`config.mk`:
```
export PLATFORM = asap7
export DESIGN_NAME = ahb_apb_bridge_p
export DESIGN_NICKNAME = d
export VERILOG_FILES = /design/src/rtl/ahb_apb_pkg.sv /design/src/rtl/apb_addr_decode.sv /design/src/rtl/ahb_apb_bridge_p.sv
export SDC_FILE = /design/constraint.sdc
export NUM_CORES = 1
export LEC_CHECK = 0
export BUFFER_PORTS_ARGS = -buffer_cell BUFx3_ASAP7_75t_R
export CORE_MARGIN = 1.5
export CORE_UTILIZATION = 30
export CORNER = BC
export DETAILED_ROUTE_END_ITERATION = 7
export GPL_ROUTABILITY_DRIVEN = 1
export HOLD_SLACK_MARGIN = 6.0
export PLACE_DENSITY = 0.57
export SLEW_MARGIN = 15
export SYNTH_ARGS = -nofsm -noshare
export SYNTH_HDL_FRONTEND = slang
export SYNTH_HIERARCHICAL = 1
export SYNTH_MINIMUM_KEEP_SIZE = 0
export SYNTH_SLANG_ARGS = --single-unit
```
`constraint.sdc`:
```
# times in ps, capacitances in fF
create_clock -name HCLK -period 560 [get_ports HCLK]
set_clock_uncertainty 5 [all_clocks]
set_input_delay 56 -clock HCLK [delete_from_list [all_inputs] [get_ports HCLK]]
set_output_delay 56 -clock HCLK [all_outputs]
set_load 5 [all_outputs]
```
`src/rtl/ahb_apb_pkg.sv`:
```
// Shared AHB/APB encodings and the bridge state machine encoding.
package ahb_apb_pkg;

   localparam logic [1:0] HTRANS_IDLE   = 2'b00;
   localparam logic [1:0] HTRANS_BUSY   = 2'b01;
   localparam logic [1:0] HTRANS_NONSEQ = 2'b10;
   localparam logic [1:0] HTRANS_SEQ    = 2'b11;

   localparam logic [1:0] HRESP_OKAY    = 2'b00;
   localparam logic [1:0] HRESP_ERROR   = 2'b01;

   typedef enum logic [2:0] {
      ST_IDLE,
      ST_WDAT,
      ST_SETUP,
      ST_ACCESS,
      ST_ERR1,
      ST_ERR2
   } state_t;

endpackage

```
`src/rtl/apb_addr_decode.sv`:
```
// Combinational decode of an AHB address phase: slave index, region hit,
// and whether the size/alignment pair is legal for the data bus width.
module apb_addr_decode #(
   parameter int                ADDR_W    = 32,
   parameter int                DATA_W    = 32,
   parameter int                NSLV      = 4,
   parameter logic [ADDR_W-1:0] BASE_ADDR = 32'h8000_0000,
   parameter int                SEL_LSB   = 24,
   localparam int               IDX_W     = (NSLV > 1) ? $clog2(NSLV) : 1
) (
   input  logic [ADDR_W-1:0] haddr,
   input  logic [2:0]        hsize,
   output logic [IDX_W-1:0]  idx,
   output logic              in_range,
   output logic              align_ok
);

   localparam int SIZE_MAX = $clog2(DATA_W / 8);
   // One extra bit so a region ending at the top of the address map does not wrap.
   localparam logic [ADDR_W:0] LIMIT = {1'b0, BASE_ADDR} + ((ADDR_W + 1)'(NSLV) << SEL_LSB);

   logic aligned;

   generate
      if (NSLV > 1) begin : g_multi
         assign idx = haddr[SEL_LSB +: IDX_W];
      end else begin : g_single
         assign idx = '0;
      end
   endgenerate

   always_comb begin
      case (hsize)
         3'd1:    aligned = ~haddr[0];
         3'd2:    aligned = (haddr[1:0] == 2'b00);
         3'd3:    aligned = (haddr[2:0] == 3'b000);
         default: aligned = 1'b1;
      endcase
   end

   assign in_range = (haddr >= BASE_ADDR) && ({1'b0, haddr} < LIMIT);
   assign align_ok = (hsize <= 3'(SIZE_MAX)) && aligned;

endmodule

```
`src/rtl/ahb_apb_bridge_p.sv`:
```
// AHB-Lite slave to APB3 master bridge with one-hot PSEL fan-out, wait states,
// slave/decode error mapping onto a two-cycle AHB ERROR, and optional PREADY timeout.
module ahb_apb_bridge_p
   import ahb_apb_pkg::*;
#(
   parameter int                ADDR_W    = 32,
   parameter int                DATA_W    = 32,
   parameter int                NSLV      = 4,
   parameter logic [ADDR_W-1:0] BASE_ADDR = 32'h8000_0000,
   parameter int                SEL_LSB   = 24,
   parameter int                TIMEOUT   = 0
) (
   input  logic              HCLK,
   input  logic              HRESETn,
   input  logic [ADDR_W-1:0] HADDR,
   input  logic [1:0]        HTRANS,
   input  logic              HWRITE,
   input  logic [2:0]        HSIZE,
   input  logic [DATA_W-1:0] HWDATA,
   input  logic              HREADYin,
   output logic              HREADYout,
   output logic [1:0]        HRESP,
   output logic [DATA_W-1:0] HRDATA,
   output logic [ADDR_W-1:0] PADDR,
   output logic [DATA_W-1:0] PWDATA,
   output logic              PWRITE,
   output logic [NSLV-1:0]   PSEL,
   output logic              PENABLE,
   input  logic [DATA_W-1:0] PRDATA,
   input  logic              PREADY,
   input  logic              PSLVERR
);

   localparam int IDX_W = (NSLV > 1) ? $clog2(NSLV) : 1;

   state_t           state, state_nxt;
   logic [IDX_W-1:0] idx_q, idx_nxt, dec_idx;
   logic             in_range, align_ok, accept, timeout_hit;
   logic [NSLV-1:0]  psel_nxt;
   logic [15:0]      tcnt;

   apb_addr_decode #(
      .ADDR_W    (ADDR_W),
      .DATA_W    (DATA_W),
      .NSLV      (NSLV),
      .BASE_ADDR (BASE_ADDR),
      .SEL_LSB   (SEL_LSB)
   ) u_decode (
      .haddr    (HADDR),
      .hsize    (HSIZE),
      .idx      (dec_idx),
      .in_range (in_range),
      .align_ok (align_ok)
   );

   assign accept = HREADYin && (HTRANS == HTRANS_NONSEQ || HTRANS == HTRANS_SEQ) &&
                   (state == ST_IDLE || state == ST_ERR2);

   // Fires on the TIMEOUT-th consecutive PREADY-low cycle of ACCESS.
   assign timeout_hit = (TIMEOUT != 0) && !PREADY && (tcnt == 16'(TIMEOUT - 1));

   always_comb begin
      state_nxt = state;
      idx_nxt   = idx_q;
      psel_nxt  = '0;
      case (state)
         ST_IDLE, ST_ERR2: begin
            state_nxt = ST_IDLE;
            if (accept) begin
               idx_nxt = dec_idx;
               if (!(in_range && align_ok)) state_nxt = ST_ERR1;
               else if (HWRITE)             state_nxt = ST_WDAT;
               else                         state_nxt = ST_SETUP;
            end
         end
         ST_WDAT:  state_nxt = ST_SETUP;
         ST_SETUP: state_nxt = ST_ACCESS;
         ST_ACCESS: begin
            if (PREADY)           state_nxt = PSLVERR ? ST_ERR1 : ST_IDLE;
            else if (timeout_hit) state_nxt = ST_ERR1;
         end
         ST_ERR1:  state_nxt = ST_ERR2;
         default:  state_nxt = ST_IDLE;
      endcase
      for (int i = 0; i < NSLV; i++) begin
         psel_nxt[i] = (state_nxt == ST_SETUP || state_nxt == ST_ACCESS) &&
                       (idx_nxt == IDX_W'(i));
      end
   end

   always_ff @(posedge HCLK) begin
      if (!HRESETn) begin
         state     <= ST_IDLE;
         HREADYout <= 1'b1;
         HRESP     <= HRESP_OKAY;
         PSEL      <= '0;
         PENABLE   <= 1'b0;
      end else begin
         state     <= state_nxt;
         HREADYout <= (state_nxt == ST_IDLE) || (state_nxt == ST_ERR2);
         HRESP     <= (state_nxt == ST_ERR1 || state_nxt == ST_ERR2) ? HRESP_ERROR : HRESP_OKAY;
         PSEL      <= psel_nxt;
         PENABLE   <= (state_nxt == ST_ACCESS);
      end
   end

   // Capture registers: APB address/control only move for transfers that reach the bus.
   always_ff @(posedge HCLK) begin
      if (!HRESETn) begin
         idx_q  <= '0;
         PADDR  <= '0;
         PWRITE <= 1'b0;
         PWDATA <= '0;
         HRDATA <= '0;
         tcnt   <= '0;
      end else begin
         if (accept) idx_q <= dec_idx;
         if (accept && in_range && align_ok) begin
            PADDR  <= HADDR;
            PWRITE <= HWRITE;
         end
         if (state == ST_WDAT) PWDATA <= HWDATA;
         if (state == ST_ACCESS && PREADY && !PSLVERR && !PWRITE) HRDATA <= PRDATA;
         if (state != ST_ACCESS) tcnt <= '0;
         else if (!PREADY)       tcnt <= tcnt + 16'd1;
      end
   end

endmodule

```
==> results of run 1 <==
## synth_stat cells
master    count
AND3x2        1
AOI21x1       3
OA21x2        3
AO21x1        4
INVx1       110
BUFx3        10
OA211x2      96
AND4x2        1
OR3x1        35
AO32x1        1
OAI21x1       2
DFFHQNx1    108
BUFx6f        4
TIELOx1       1
BUFx2        24
AO221x1       1
INVx4         1
NAND2x1      36
NOR2x1        5
AND3x1        9
OR4x2         1
AND2x2        8
XNOR2x2       1
OR2x2        33
NAND3x2       1
## path summary, 6_finish.rpt
kind | slack, ps | to | start
worst max-delay path | 256 | HRDATA[20]$_SDFFE_PN0P_ | PWRITE$_SDFFE_PN0P_
worst min-delay path | 17 | PWDATA[14]$_SDFFE_PN0P_ | HWDATA[14]
worst max register to register | 256 | HRDATA[20]$_SDFFE_PN0P_ | PWRITE$_SDFFE_PN0P_
worst min register to register | 45 | PSEL[1]$_SDFF_PN0_ | idx_q[0]$_SDFF_PN0_
## through the flow
step                instances  instance area (um2)  utilization, %
detailed placement        776                 82.3            39.5
CTS                       792                 84.7            40.6
global route              792                 84.7            40.6
finish                    792                 84.7            40.6
global placement          776                 82.3            39.5
floorplan                 499                 64.2               -
## power by group
group	total (uW)	internal [uW]	switching (uW)
clock network	203	100	103
registers	316	308	8.38
logic	109	56.3	52.2
total	628	464	163
## final cells by class
cell class / instances / area share, %
clock buffer: 14 / 2.48
tap: 106 / 3.65
sequential: 108 / 37.2
tie: 1 / 0.0517
clock inverter: 2 / 0.258
timing repair buffer: 209 / 21.6
multi-input combinational: 241 / 29.0
inverter: 111 / 5.79
## sequential cells by signal, summed over array words and instances, names as in the netlist
name / count
PSEL: 4
state: 3
HREADYout: 1
PWDATA: 32
PENABLE: 1
PADDR: 32
HRDATA: 32
PWRITE: 1
idx_q: 2
## critical path: cells and delay by family, from the launching register on
family,cells,cell delay (ps)
AO/OA/AOI/OAI,1,51
flip-flops,1,43
AND/OR/NAND/NOR,2,192
## cell families after synthesis
kind of cell | count (synthesis) | share of synthesized area (%)
compound gates | 110 | 19.8
xor+xnor | 1 | 0.250
buf+inv | 149 | 12.6
flops | 108 | 49.1
other cells | 1 | 0.0682
simple gates | 130 | 18.2
## layer usage
| metal | wire, um | share of wire [%] | GRT usage (%) |
|---|---|---|---|
| M7 | 0 | 0 | 0 |
| M2 | 608 | 37 | 12.9 |
| M3 | 660 | 40 | 10.8 |
| M6 | 0 | 0 | 0 |
| M5 | 116 | 7.0 | 3.15 |
| M4 | 272 | 16 | 5.27 |
==> out/metrics.yaml, run 1 <==
clock_tree.htree_level_count: 3
row_count: 53
drc: 0
post-cts-setup-buffers: 0
grt_usage_pct: 6.44
holdWs_ps: 17.0
drv_cap: 0
ys.warnings.count: 33
gp_congestion: 0.538
min_period_ps: 304
drv_slew: 0
grt_overflow: 0
grt_max_degree: 106
worstMarginPinSlew_ps: 233
reg2reg_depth: 3
synth_top_area_cell: "DFFHQNx1"
wl_um: 1660
path_cells: "NAND2x1, NOR2x1, OA211x2"
cts_buffers: 9
end_kind: "flop"
cts_buffer_depth: 2
synth.distinct_cells: 25
max-vdd-ir-drop_mv: 2.05
insertion_delay_ps: 50
crit_path_start_kind: "flop"
dpl.hpwl_um: 1230
critical-path-max-stage-delay_ps: 112
status: "complete, no violations"
ys_ff_latch: 108
cts.clk_slew.worst_paths_ps: 24
synth_area_leaders: "DFFHQNx1 (49%), OA211x2 (17%), INVx1 (7.5%), NAND2x1 (4.9%), OR3x1 (4.8%)"
arrival_ps: 347
powerDensity_nw_per_um2: 7410
fillerInstances: 1030
syn_area_um2: 64.2
final_cell_mix: "BUFx3 (209), INVx1 (110), DFFHQNx1 (108)"
seq_area_frac_synth_pct: 49.1
vias: 4928
syn-mean-instance-area_um2: 0.129
critPathKind: "reg -> reg"
coreArea_um2: 209
num_antenna_cells: 0
setup_violations: 0
start_util_pct: 30.7
hold_viol_final: 0
power_uw: 628
critPathRequiredTime_ps: 603
port_buffers: 209
tns_ps: 0
fin_nets: 788
wl_per_cell_um: 2.09
synthDominantCellAreaShare_pct: 49.1
leakage_uw: 0.0598
synth_fp_nets: 606
drive_above_1_share_pct: 54.2
dp_slack_ps: 220
clockRootBuffer: "BUFx4"
cp_max_fo: 33
rsz0062_at_grt: "no"
multi_input_area_um2: 24.5
layout_commonest_cell: "BUFx3"
finalWorstSetupSlack_ps: 256
area_growth_pct: 32.0
post-route-period-util_pct: 54.3
seqCellArea_um2: 31.5
cts_sinks: 108
grt_pass1_wl_um: 2520
ios: 212
max_slew_margin_pct: 27.2
drtIter0Drc: 77
cts-resized-gates: 0
dieArea_um2: 311
die-height_um: 17.6
routed_via_density: 6.22
cts_tree: "done"
drtAntennaViolNets: 0
holdPathStages: 2
die_width_um: 17.6
grt_pass1_vias: 4835
max_freq_ghz: 3.29
cts_hold_buf: 0
dr.pass1.iters: 4
syn-instance-count: 499
cp_slowest_cell: "NOR2x1"
worstHoldPathType: "in -> reg"
Note: power is estimated with default switching activity, not from simulation.
==> run 2, diff against run 1 <==
clock period = 300 ps   (was 560 ps; I/O delays follow)
==> out/metrics.yaml, run 2 (synthesis results as in run 1) <==
cp_max_fo: 18
post-cts-setup-buffers: 0
grt_usage_pct: 6.57
ios: 212
drtIter0Drc: 87
critPathKind: "reg -> reg"
wl_per_cell_um: 1.91
drv_slew: 0
start_util_pct: 30.7
layout_commonest_cell: "BUFx3"
gp_congestion: 0.543
grt_max_degree: 77
grt_pass1_vias: 5216
critPathRequiredTime_ps: 336
drc: 0
critical_path_depth: 4
hold_viol_final: 0
fin_nets: 891
post-route-period-util_pct: 73.4
final_cell_mix: "BUFx3 (214), INVx1 (110), DFFHQNx1 (108)"
setup_violations: 0
power_uw: 1190
area_growth_pct: 44.0
grt_overflow: 0
die-height_um: 17.6
dpl.hpwl_um: 1280
worstHoldPathType: "in -> reg"
pwr-share-clk_pct: 31.5
port_buffers: 209
combPwrFrac_pct: 19.1
largestRegisters: "HRDATA x32, PADDR x32, PWDATA x32"
crit_family: "flip-flops"
drv_cap: 0
p_int_uw: 894
clockRootBuffer: "BUFx4"
insertion_delay_ps: 50
critical-path-max-stage-delay_ps: 59
critical_path_buf_inv_count: 1
end_kind: "flop"
max-vdd-ir-drop_mv: 3.57
status: "complete, no violations"
cts_tree: "done"
clock_tree.htree_level_count: 3
cts_buffer_depth: 2
cts_buffers: 9
drive_above_1_share_pct: 60.2
fin_cells: 894
finalWorstSetupSlack_ps: 79.7
routed_via_density: 5.94
leakage_uw: 0.0650
switching_power_uw: 301
dp_slack_ps: 77.4
wl_um: 1710
dr.pass1.iters: 4
rsz0062_at_grt: "no"
crit_path_start_kind: "flop"
powerDensity_nw_per_um2: 12900
cts_sinks: 108
drtAntennaViolNets: 0
holdPathStages: 5
p_sw_share_pct: 25.2
num_antenna_cells: 0
dp.cells: 783
min_period_ps: 220
arrival_ps: 257
seq_power_share_pct: 49.4
worstMarginPinSlew_ps: 139
reg2reg_depth: 4
coreArea_um2: 209
dieArea_um2: 311
max_slew_margin_pct: 56.4
grt_pass1_wl_um: 2620
path_cells: "XNOR2x2, AND3x1, BUFx6f, OA211x2"
cts.clk_slew.worst_paths_ps: 23
fillerInstances: 1027
max_freq_ghz: 4.54
cp_slowest_cell: "DFFHQNx1"
die_width_um: 17.6
tns_ps: 0
vias: 5310
holdWs_ps: 7.51
cts-resized-gates: 0
row_count: 53
==> run 2: cell types whose count changed in the layout (fill, tap and decap cells not counted) <==
cell    previous run  this run
INVx5              1         0
BUFx12             0         1
INVx6              1         0
BUFx4f             2         1
INVx3              0         1
BUFx2              1        97
BUFx3            209       214
BUFx6f             0         2
==> run 2: area by class of cell <==
| type | count | area, um2 | share of cell area (%) |
|---|---|---|---|
| Clock buffer | 14 | 2.22 | 2.40 |
| Clock inverter | 1 | 0.0729 | 0.0789 |
| Inverter | 111 | 4.90 | 5.30 |
| Multi-Input combinational cell | 241 | 24.5 | 26.6 |
| Sequential cell | 108 | 31.5 | 34.1 |
| Tap cell | 106 | 3.09 | 3.35 |
| Tie cell | 1 | 0.0437 | 0.0474 |
| Timing Repair Buffer | 312 | 26.0 | 28.2 |
==> run 2: worst paths after layout <==
path | slack (ps) | to | startpoint
max | 80 | PADDR[27]$_SDFFE_PN0P_ | state[2]$_SDFF_PN0_
min | 8 | HREADYout$_SDFF_PN1_ | PSLVERR
max reg2reg | 80 | PADDR[27]$_SDFFE_PN0P_ | state[2]$_SDFF_PN0_
min reg2reg | 46 | PSEL[1]$_SDFF_PN0_ | idx_q[0]$_SDFF_PN0_
==> run 2: routing by layer <==
layer  global-route usage (%)  part of all wire, %  wire length (um)
M3                       12.0                   42               724
M5                       2.14                  5.2                89
M7                          0                    0                 0
M2                       13.4                   38               656
M6                          0                    0                 0
M4                       4.92                   14               242
==> run 2: power by group through the flow <==
| stage | sequential, uW | clock [uW] | combinational (uW) |
|---|---|---|---|
| after floorplan | 611 | 0 | 126 |
| after global placement | 613 | 0 | 199 |
| after detailed placement | 613 | 0 | 200 |
| after CTS | 590 | 385 | 221 |
| after global routing | 592 | 398 | 238 |
| final | 590 | 376 | 228 |
==> run 2: timing repair <==
item	in CTS	in global routing
hold buffers	69	27
endpoints found under the setup margin	0	0
endpoints found under the hold margin	39	27
==> run 2: worst register-to-register path: stages, from the launching register on <==
cell and delay, ps:
DFFHQNx1 59, XNOR2x2 36, AND3x1 55, BUFx6f 32, OA211x2 25
==> run 2: metrics by stage <==
step                instance area [um2]  utilization [%]
finish                             92.3             44.3
CTS                                90.4             43.3
global placement                   83.1             39.8
detailed placement                 83.1             39.8
global route                       92.3             44.3
floorplan                          64.2                -
==> run 3, diff against run 2 <==
PLACE_DENSITY = 0.59   (was 0.57)
clock period = 180 ps   (was 300 ps; I/O delays follow)
==> out/metrics.yaml, run 3 (synthesis results as in run 1) <==
end_kind: "flop"
clockRootBuffer: "BUFx4"
routed_via_density: 5.90
regToRegSetupSlack_ps: 2
worstMarginPinSlew_ps: 151
max_freq_ghz: 5.62
row_count: 53
status: "complete, no violations"
post-route-period-util_pct: 98.8
cts.clk_slew.worst_paths_ps: 25
reg2reg_from: "state[2]$_SDFF_PN0_"
dieArea_um2: 311
vias: 6168
leakage_uw: 0.0754
start_util_pct: 30.7
num_antenna_cells: 0
critPathKind: "reg -> reg"
arrival_ps: 222
final_cell_mix: "BUFx3 (226), BUFx2 (218), INVx1 (110)"
dr.pass1.iters: 2
insertion_delay_ps: 50
layout_commonest_cell: "BUFx3"
cp_max_fo: 11
fin_cells: 1045
worstHoldPathType: "in -> reg"
rsz0062_at_grt: "yes"
die_width_um: 17.6
cts_sinks: 108
ios: 212
drtIter0Drc: 98
drc: 0
crit_path_start_kind: "flop"
die-height_um: 17.6
drv_slew: 0
powerDensity_nw_per_um2: 18800
max_slew_margin_pct: 52.8
largestRegisters: "HRDATA x32, PADDR x32, PWDATA x32"
tns_ps: 0
grt_pass1_wl_um: 2780
coreArea_um2: 209
drtAntennaViolNets: 0
grt_pass1_vias: 5801
setup_violations: 0
holdPathStages: 4
hold_viol_final: 0
port_buffers: 209
worst_r2r_endpoint: "HRDATA[21]$_SDFFE_PN0P_"
dpl.hpwl_um: 1290
grt_usage_pct: 7.03
gp_congestion: 0.535
grt_overflow: 0
wl_per_cell_um: 1.91
grt_max_degree: 76
cts_tree: "done"
cts_buffers: 9
clock_tree.htree_level_count: 3
wl_um: 1990
holdWs_ps: 8.26
min_from: "PRDATA[31]"
max-vdd-ir-drop_mv: 4.88
area_growth_pct: 62.9
fin_nets: 1041
min_period_ps: 178
power_uw: 1970
dp.cells: 800
critPathRequiredTime_ps: 224
drive_above_1_share_pct: 67.9
reg2reg_depth: 5
cts_buffer_depth: 2
drv_cap: 0
holdPathEnd: "HRDATA[31]$_SDFFE_PN0P_"
==> run 3: how the worst max path moves through the flow <==
stage | from | slack, ps | to | depth (start not counted)
CTS | state[2]$_SDFF_PN0_ | 2 | HRDATA[5]$_SDFFE_PN0P_ | 5
global placement | state[0]$_SDFF_PN0_ | -1 | PADDR[1]$_SDFFE_PN0P_ | 4
detailed placement | state[0]$_SDFF_PN0_ | -2 | HRDATA[5]$_SDFFE_PN0P_ | 4
finish | state[2]$_SDFF_PN0_ | 2 | HRDATA[21]$_SDFFE_PN0P_ | 5
global route | state[1]$_SDFF_PN0_ | -3 | PWDATA[31]$_SDFFE_PN0P_ | 6
floorplan | state[2]$_SDFF_PN0_ | 1 | PADDR[15]$_SDFFE_PN0P_ | 5
==> run 3: metal layers <==
layer	vias up	track usage (%)	routed length [um]
M1	2478	-	-
M7	-	0	0
M5	0	2.60	95
M3	430	13.6	922
M2	3152	14.0	716
M4	108	4.39	259
M6	0	0	0
==> run 3: report_power, final <==
group / internal [uW] / switching, uW / total [uW]
clock network: 161 / 334 / 495
registers: 958 / 28.3 / 987
logic: 278 / 209 / 487
total: 1400 / 571 / 1970
==> run 3: area by class of cell <==
type	instances	area (um2)
fill	954	104
multi-input combinational	241	25.1
timing repair buffer	462	38.2
inverter	111	4.90
sequential	108	31.5
tie	1	0.0437
clock inverter	6	0.583
tap	106	3.09
clock buffer	10	1.04
==> run 3: per-stage QoR <==
step	worst slack [ps]	utilization (%)	cell area (um2)
2_1_floorplan	1.46	-	64.2
3_3_place_gp	-1.26	40.8	85.1
3_5_place_dp	-1.85	40.8	85.1
4_1_cts	2.23	47.3	98.7
5_1_grt	-2.54	50.1	104
6_report	2.16	50.1	104
==> run 3: repair_timing <==
item                                    in CTS  in global routing
pin swaps                                    0                 16
cloned                                       0                  5
endpoints found under the setup margin       1                 58
endpoints found under the hold margin      106                 62
hold buffers                               164                 63
setup buffers                                0                  8
gates resized for setup                      1                 17
==> run 3: worst max-delay path: stages (launching register included) <==
cell and delay, ps:
DFFHQNx2 52, INVx4 7, OR4x2 40, BUFx4f 24
OR3x1 21, OA211x2 25
